==> src/rtl/mod_reduce_stream.sv <==
// Streaming modular reducer: folds MSB-first CHUNK_W-bit chunks into a residue
// mod MODULUS with a Horner accumulator and a restoring subtract chain.
module mod_reduce_stream #(
  parameter int MODULUS    = 2011,
  parameter int RES_W      = 11,
  parameter int CHUNK_W    = 6,
  parameter int MAX_CHUNKS = 84,
  parameter int CNT_W      = 7
) (
  input  logic               clk,
  input  logic               rst_n,
  input  logic               clear,
  input  logic               s_valid,
  output logic               s_ready,
  input  logic [CHUNK_W-1:0] s_data,
  input  logic               s_last,
  output logic               m_valid,
  input  logic               m_ready,
  output logic [RES_W-1:0]   m_residue,
  output logic [CNT_W-1:0]   m_count,
  output logic               m_err
);
  localparam int TW = RES_W + CHUNK_W;
  localparam logic [TW-1:0] MOD_T = TW'(MODULUS);

  typedef enum logic {ACCUM, HOLD} state_t;

  state_t             state_q, state_d;
  logic [RES_W-1:0]   r_q, r_d, res_q, res_d;
  logic [CNT_W-1:0]   cnt_q, cnt_d, mcnt_q, mcnt_d, cnt_inc;
  logic               err_q, err_d, merr_q, merr_d, err_inc;
  logic [TW-1:0]      red;
  logic [RES_W-1:0]   r_next;
  logic               accept;
  logic               unused_red_hi;

  // {r, s_data} < M*2^CHUNK_W, so one conditional subtract per shifted
  // multiple of M leaves an exact residue below M.
  always_comb begin
    red = {r_q, s_data};
    for (int k = CHUNK_W - 1; k >= 0; k--) begin
      if (red >= (MOD_T << k)) red = red - (MOD_T << k);
    end
  end

  assign r_next        = red[RES_W-1:0];
  assign unused_red_hi = |red[TW-1:RES_W];

  assign s_ready   = rst_n & ~clear & (state_q == ACCUM);
  assign m_valid   = (state_q == HOLD);
  assign accept    = s_valid & s_ready;
  assign cnt_inc   = (&cnt_q) ? cnt_q : cnt_q + CNT_W'(1);
  assign err_inc   = err_q | (cnt_q == CNT_W'(MAX_CHUNKS));
  assign m_residue = res_q;
  assign m_count   = mcnt_q;
  assign m_err     = merr_q;

  always_comb begin
    state_d = state_q;
    r_d     = r_q;
    cnt_d   = cnt_q;
    err_d   = err_q;
    res_d   = res_q;
    mcnt_d  = mcnt_q;
    merr_d  = merr_q;
    if (clear) begin
      state_d = ACCUM;
      r_d     = '0;
      cnt_d   = '0;
      err_d   = 1'b0;
    end else begin
      case (state_q)
        ACCUM: if (accept) begin
          if (s_last) begin
            res_d   = r_next;
            mcnt_d  = cnt_inc;
            merr_d  = err_inc;
            r_d     = '0;
            cnt_d   = '0;
            err_d   = 1'b0;
            state_d = HOLD;
          end else begin
            r_d   = r_next;
            cnt_d = cnt_inc;
            err_d = err_inc;
          end
        end
        HOLD: if (m_ready) state_d = ACCUM;
        default: state_d = ACCUM;
      endcase
    end
  end

  always_ff @(posedge clk or negedge rst_n) begin
    if (!rst_n) begin
      state_q <= ACCUM;
      r_q     <= '0;
      cnt_q   <= '0;
      err_q   <= 1'b0;
      res_q   <= '0;
      mcnt_q  <= '0;
      merr_q  <= 1'b0;
    end else begin
      state_q <= state_d;
      r_q     <= r_d;
      cnt_q   <= cnt_d;
      err_q   <= err_d;
      res_q   <= res_d;
      mcnt_q  <= mcnt_d;
      merr_q  <= merr_d;
    end
  end
endmodule

==> config.mk <==
export PLATFORM = asap7
export DESIGN_NAME = mod_reduce_stream
export DESIGN_NICKNAME = d
export VERILOG_FILES = /design/src/rtl/mod_reduce_stream.sv
export SDC_FILE = /design/constraint.sdc
export NUM_CORES = 1
export LEC_CHECK = 0
export BUFFER_PORTS_ARGS = -buffer_cell BUFx2_ASAP7_75t_R
export CAP_MARGIN = 15
export CORE_ASPECT_RATIO = 0.7
export CORE_MARGIN = 1.2
export CORE_UTILIZATION = 24
export CORNER = WC
export DETAILED_ROUTE_END_ITERATION = 6
export GPL_TIMING_DRIVEN = 0
export SYNTH_ARGS = -nofsm -noshare
export SYNTH_HDL_FRONTEND = slang
export SYNTH_SLANG_ARGS = --single-unit
==> constraint.sdc <==
# times in ps, capacitances in fF
create_clock -name clk -period 1595 [get_ports clk]
set_clock_uncertainty 20 [all_clocks]
set_input_delay 239.25 -clock clk [delete_from_list [all_inputs] [get_ports clk]]
set_output_delay 239.25 -clock clk [all_outputs]
set_load 0.5 [all_outputs]
==> flow_summary.toml, run 1 <==
[floorplan]
initial_utilization_pct = 24.6
pin_count = 33
coreArea_um2 = 320
die_x_um = 24.0
dieArea_um2 = 422
die_h_um = 17.5
num_rows = 55

[power]
seqPwrFrac_pct = 30.4
max-vdd-ir-drop_v = 0.000420
p_switching_mw = 0.0258
clkPwrFrac_pct = 27.8
p_per_area_nw_per_um2 = 797
power_leakage_nw = 1090
p_int_mw = 0.0447
finalPower_mw = 0.0715
swShare_pct = 36.0
pwr-share-comb_pct = 41.8

[clock_tree]
cts-root-buf = "BUFx8"
postCtsHoldBufs = 0
htreeDepth = 2
clk_pin_slew_worst_paths_ps = 25
clk_path_buf_depth = 2
cts_tree = "done"
clock_latency_ps = 70
cts_made_buffers = 5
cts.sinks = 39

[logic_synthesis]
synth_compound_area_share_pct = 36.1
async_reset_ff_share_pct = 100
syn_inst = 644
synth_warnings = 1
synth_comb_area_leader = "compound AO/OA/AOI/OAI gates"
syn_area_um2 = 78.7
synth_seq_cells = 39
synth_cell_types = 46
synth_common_cells = "INVx1, AO21x1, NAND2x1"
synth_top_cells_by_area = "DFFASRHQNx1, AO21x1, NAND2x1"
ys.flop_type = "DFFASRHQNx1"
seq_area_frac_synth_pct = 18.8
synth_area_leader_cell = "DFFASRHQNx1"
synth_most_common_cell = "INVx1"
synth_fa_ha_area_share_pct = 0.500
avgSynthCellArea_um2 = 0.122
synth_xor_area_share_pct = 5.32
synth_top_area_share_pct = 18.8
synthSimpleGateAreaFrac_pct = 30.8

[routing]
postRouteAntennaNets = 0
routed_wirelength_mm = 2.02
firstDrtPassIters = 3
drtIter0Drc = 139
wl_m2_um = 961
wl_m4_um = 216
avgRoutedWirePerCell_um = 2.36
num_vias = 6793
viasPerCell = 7.91
post-route-drc-count = 0
m3_length_um = 815

[timing]
worst_slew_pin_slew_ps = 270
holdWs_ps = 64.8
hold_violations = 0
maxSlewViolCount = 0
fin_setup_tns_ps = 0
finalSetupViolCount = 0
min_period_ps = 1571
max_freq_mhz = 637
period_share_pct = 98.5
setup_ws_ps = 24.2
slew_headroom_pct = 15.7

[final_layout]
area_growth_pct = 14.0
drive_above_1_share_pct = 37.5
finalNonFillerCells = 859
finalInstanceArea_um2 = 89.7
nets = 760
insertedDiodeCount = 0
final_util_pct = 28.0

[global_route]
grt_pass1_wl_mm = 3.04
grt.total_usage_pct = 5.49
grt-ovfl-total = 0
grt_max_degree = 41
grt_pass1_vias = 5668

[placed_design]
dp_slack_ps = -172
dp_cells = 821
port_buffers = 29
place_area_um2 = 85.7
place.gp.congestion = 0.581
place_hpwl_mm = 1.57

[setup_path]
start_kind = "input port"
crit_arrival_ps = 1586
max_stage_delay_ps = 78
cp.required_ps = 1610
critical_path_class = "input port to flip-flop"
crit_fanout = 10
cpMostUsedCell = "BUFx6f"
crit_path_top_delay_cell = "AND5x2"
endpoint_kind = "flip-flop"

[flow_run]
max-cap-violations = 0

[outcome]
status = "finished clean"

[min_path]
worstHoldPathType = "flip-flop to flip-flop"
## critical path: cells and delay by family
| kind | cells | cell delay [ps] |
|---|---|---|
| AOI/OAI and AO/OA | 15 | 715 |
| xor gates and xnor gates | 1 | 63 |
| buffers and inverters | 8 | 267 |
| and+or+nand+nor | 5 | 284 |
## cells in the final DEF, fill, tap and decap left out, drive strengths merged, types with 25 or more instances in the layout
cell | Yosys | routed
NOR2 | 25 | 25
INV | 56 | 58
BUF | 46 | 111
NAND2 | 45 | 45
AND3 | 34 | 34
OR3 | 31 | 31
AND4 | 25 | 25
TIEHI | 1 | 39
DFFASRHQN | 39 | 39
AO21 | 55 | 55
AOI21 | 26 | 26
AND2 | 36 | 36
OA21 | 26 | 26
## final timing paths
path | startpoint | endpoint | slack, ps | cells past startpoint
worst max-delay path | s_data[5] | r_q[0] | 24 | 29
worst min-delay path | m_count[6] | m_count[6] | 65 | 1
worst max register to register | r_q[6] | r_q[8] | 86 | 30
worst min register to register | m_count[6] | m_count[6] | 65 | 1
max in group asynchronous | rst_n | m_residue[8] | 1297 | 1
min in group asynchronous | rst_n | cnt_q[4] | 206 | 1
## power groups by stage
stage                     sequential, mW  combinational [mW]  clock, mW
final                             0.0218              0.0299     0.0199
after CTS                         0.0218              0.0292     0.0200
after global placement            0.0222              0.0288          0
after floorplan                   0.0219              0.0226          0
after global routing              0.0220              0.0314     0.0209
after detailed placement          0.0222              0.0289          0
## sequential cells by signal, summed over array words and instances (netlist names)
name       count
err_q          1
m_err          1
r_q           11
m_residue     11
m_valid        1
m_count        7
cnt_q          7
## routing by layer
metal  track usage (%)  vias to the layer above  share of wire [%]
M5               0.589                        0                1.5
M1                   -                     2527                  -
M6                   0                        0                  0
M2                16.1                     3822                 47
M3                8.76                      413                 40
M4                1.46                       31                 11
M7                   0                        -                  0
## cells by family (layout without fill, tap and decap cells)
| kind of cell | Yosys count | count (layout) |
|---|---|---|
| fa+ha+maj | 3 | 3 |
| buf+inv | 102 | 169 |
| flops | 39 | 39 |
| compound gates | 222 | 222 |
| xor+xnor | 26 | 26 |
| other cells | 1 | 39 |
| simple gates | 251 | 251 |
## cell type report
type / count / area (um2)
Buffer: 45 / 4.18
Clock buffer: 6 / 1.08
Clock inverter: 2 / 0.175
Fill cell: 1484 / 230
Inverter: 56 / 2.51
Multi-Input combinational cell: 502 / 57.5
Sequential cell: 39 / 14.8
Tap cell: 110 / 3.21
Tie cell: 39 / 1.71
Timing Repair Buffer: 60 / 4.55
## timing repair
| item | CTS | global route |
|---|---|---|
| setup endpoints to repair | 22 | 16 |
| resized for setup | 4 | 6 |
| pin swaps | 3 | 16 |
| setup buffers | 7 | 24 |
Power figures use the tool's default switching activity.
==> run 2: changes to the inputs <==
PLACE_DENSITY = 0.4   (was not set)
==> run 2 against run 1 <==
Largest power group unchanged. Flip-flop and latch count unchanged. Total power fell by 1.2%. Routed wire length increased by 7.7%. Combinational power rose by 2%. Sequential power hardly changed. Critical path depth rose by 1. Critical path type unchanged. Global-route usage is 0.53 points higher. Core utilization up 0.38 points. Die area stayed put. First-iteration DRC count fell by 12%. Worst setup slack improved by 15 ps.
==> flow_summary.toml, run 2 (synthesized netlist as in run 1, its figures left out) <==
[min_path]
min_delay_path_depth = 1
worstHoldPathType = "flip-flop to flip-flop"
hold_end = "m_count[6]"
hp-start = "m_count[6]"

[timing]
slew_headroom_pct = 55.9
setup_ws_ps = 39.2
grt_setup_unrepaired = "false"
max_freq_mhz = 643
fin_setup_tns_ps = 0
worst_slew_pin_slew_ps = 141
holdWs_ps = 64.6
finalSetupViolCount = 0
period_share_pct = 97.5
min_period_ps = 1556
hold_violations = 0
maxSlewViolCount = 0

[floorplan]
dieArea_um2 = 422
pin_count = 33
num_rows = 55
die_x_um = 24.0
initial_utilization_pct = 24.6
coreArea_um2 = 320
die_h_um = 17.5

[setup_path]
max_stage_delay_ps = 77
crit_start = "s_data[5]"
cpMostUsedCell = "BUFx6f"
r2r_cells = 29
critical_path_class = "input port to flip-flop"
reg2reg_slack_ps = 81
start_kind = "input port"
crit_fanout = 10
crit_path_top_delay_cell = "OR5x1"
r2r_end = "r_q[0]"
crit_arrival_ps = 1570
endpoint_kind = "flip-flop"
cp.required_ps = 1609
regToRegStartpoint = "r_q[6]"

[final_layout]
drive_above_1_share_pct = 38.7
insertedDiodeCount = 0
area_growth_pct = 15.6
finalNonFillerCells = 868
layout_common_cells = "BUFx2, INVx1, AO21x1"
nets = 769
final_common_cell = "BUFx2"

[clock_tree]
cts_tree = "done"
clk_pin_slew_worst_paths_ps = 26
cts.sinks = 39
clock_latency_ps = 69
cts_made_buffers = 5
postCtsHoldBufs = 0
cts-root-buf = "BUFx8"
htreeDepth = 2
clk_path_buf_depth = 2

[power]
max-vdd-ir-drop_v = 0.000365
finalPower_mw = 0.0707
power_leakage_nw = 1120
p_per_area_nw_per_um2 = 777

[global_route]
grt_max_degree = 41
grt_pass1_vias = 5910
grt.total_usage_pct = 6.02
grt-ovfl-total = 0
grt_pass1_wl_mm = 3.30

[routing]
viasPerCell = 7.79
num_vias = 6760
post-route-drc-count = 0
routed_wirelength_mm = 2.18
avgRoutedWirePerCell_um = 2.51
drtIter0Drc = 122
firstDrtPassIters = 4
postRouteAntennaNets = 0

[outcome]
status = "finished clean"

[placed_design]
place_hpwl_mm = 1.72
port_buffers = 29
dp_cells = 821
place.gp.congestion = 0.554
dp_slack_ps = -181

[flow_run]
max-cap-violations = 0
==> run 2: timing repair <==
item / CTS / global route
pin swaps: 4 / 20
setup buffers: 7 / 31
endpoints found under the setup margin: 22 / 18
gates resized for setup: 6 / 10
==> run 2: per-layer routing <==
layer  share of wire [%]  vias to the layer above  wire length, um  global-route usage [%]
M6                     0                        0                0                       0
M3                    43                      358              933                    10.7
M5                   1.4                        0               31                   0.608
M4                   7.2                       30              157                    1.23
M7                     0                        -                0                       0
M2                    48                     3828             1060                    16.7
M1                     -                     2544                -                       -
==> run 2: how the worst max path moves through the flow <==
| stage | end | cells past startpoint |
|---|---|---|
| final | r_q[0] | 30 |
| after CTS | r_q[3] | 29 |
| after detailed placement | r_q[0] | 29 |
| after global placement | r_q[0] | 29 |
| after floorplan | m_residue[7] | 28 |
| after global routing | r_q[3] | 30 |
==> run 2: where the power goes <==
part | leakage (nW) | switching (mW) | total [mW] | internal, mW
Sequential | 81.8 | 0.00166 | 0.0218 | 0.0201
Clock | 21.5 | 0.00904 | 0.0183 | 0.00925
Combinational | 1020 | 0.0155 | 0.0305 | 0.0140
==> run 2: metrics by stage <==
stage | util (%) | instance area (um2)
global placement | 26.8 | 85.7
finish | 28.4 | 90.9
floorplan | - | 80.4
detailed placement | 26.8 | 85.7
global route | 28.4 | 90.9
CTS | 27.5 | 87.8
==> run 2: final cells by class <==
class,instances,area [um2]
Tie cell,39,1.71
Clock inverter,3,0.292
Multi-Input combinational cell,502,57.7
Tap cell,110,3.21
Timing Repair Buffer,69,5.60
Buffer,45,4.27
Fill cell,1478,229
Sequential cell,39,14.8
Inverter,56,2.52
Clock buffer,5,0.875
==> run 2: critical path, delay by kind of cell <==
kind / cells / cell delay [ps]
compound gates: 11 / 521
xor+xnor: 1 / 50
buf+inv: 9 / 294
simple gates: 9 / 452
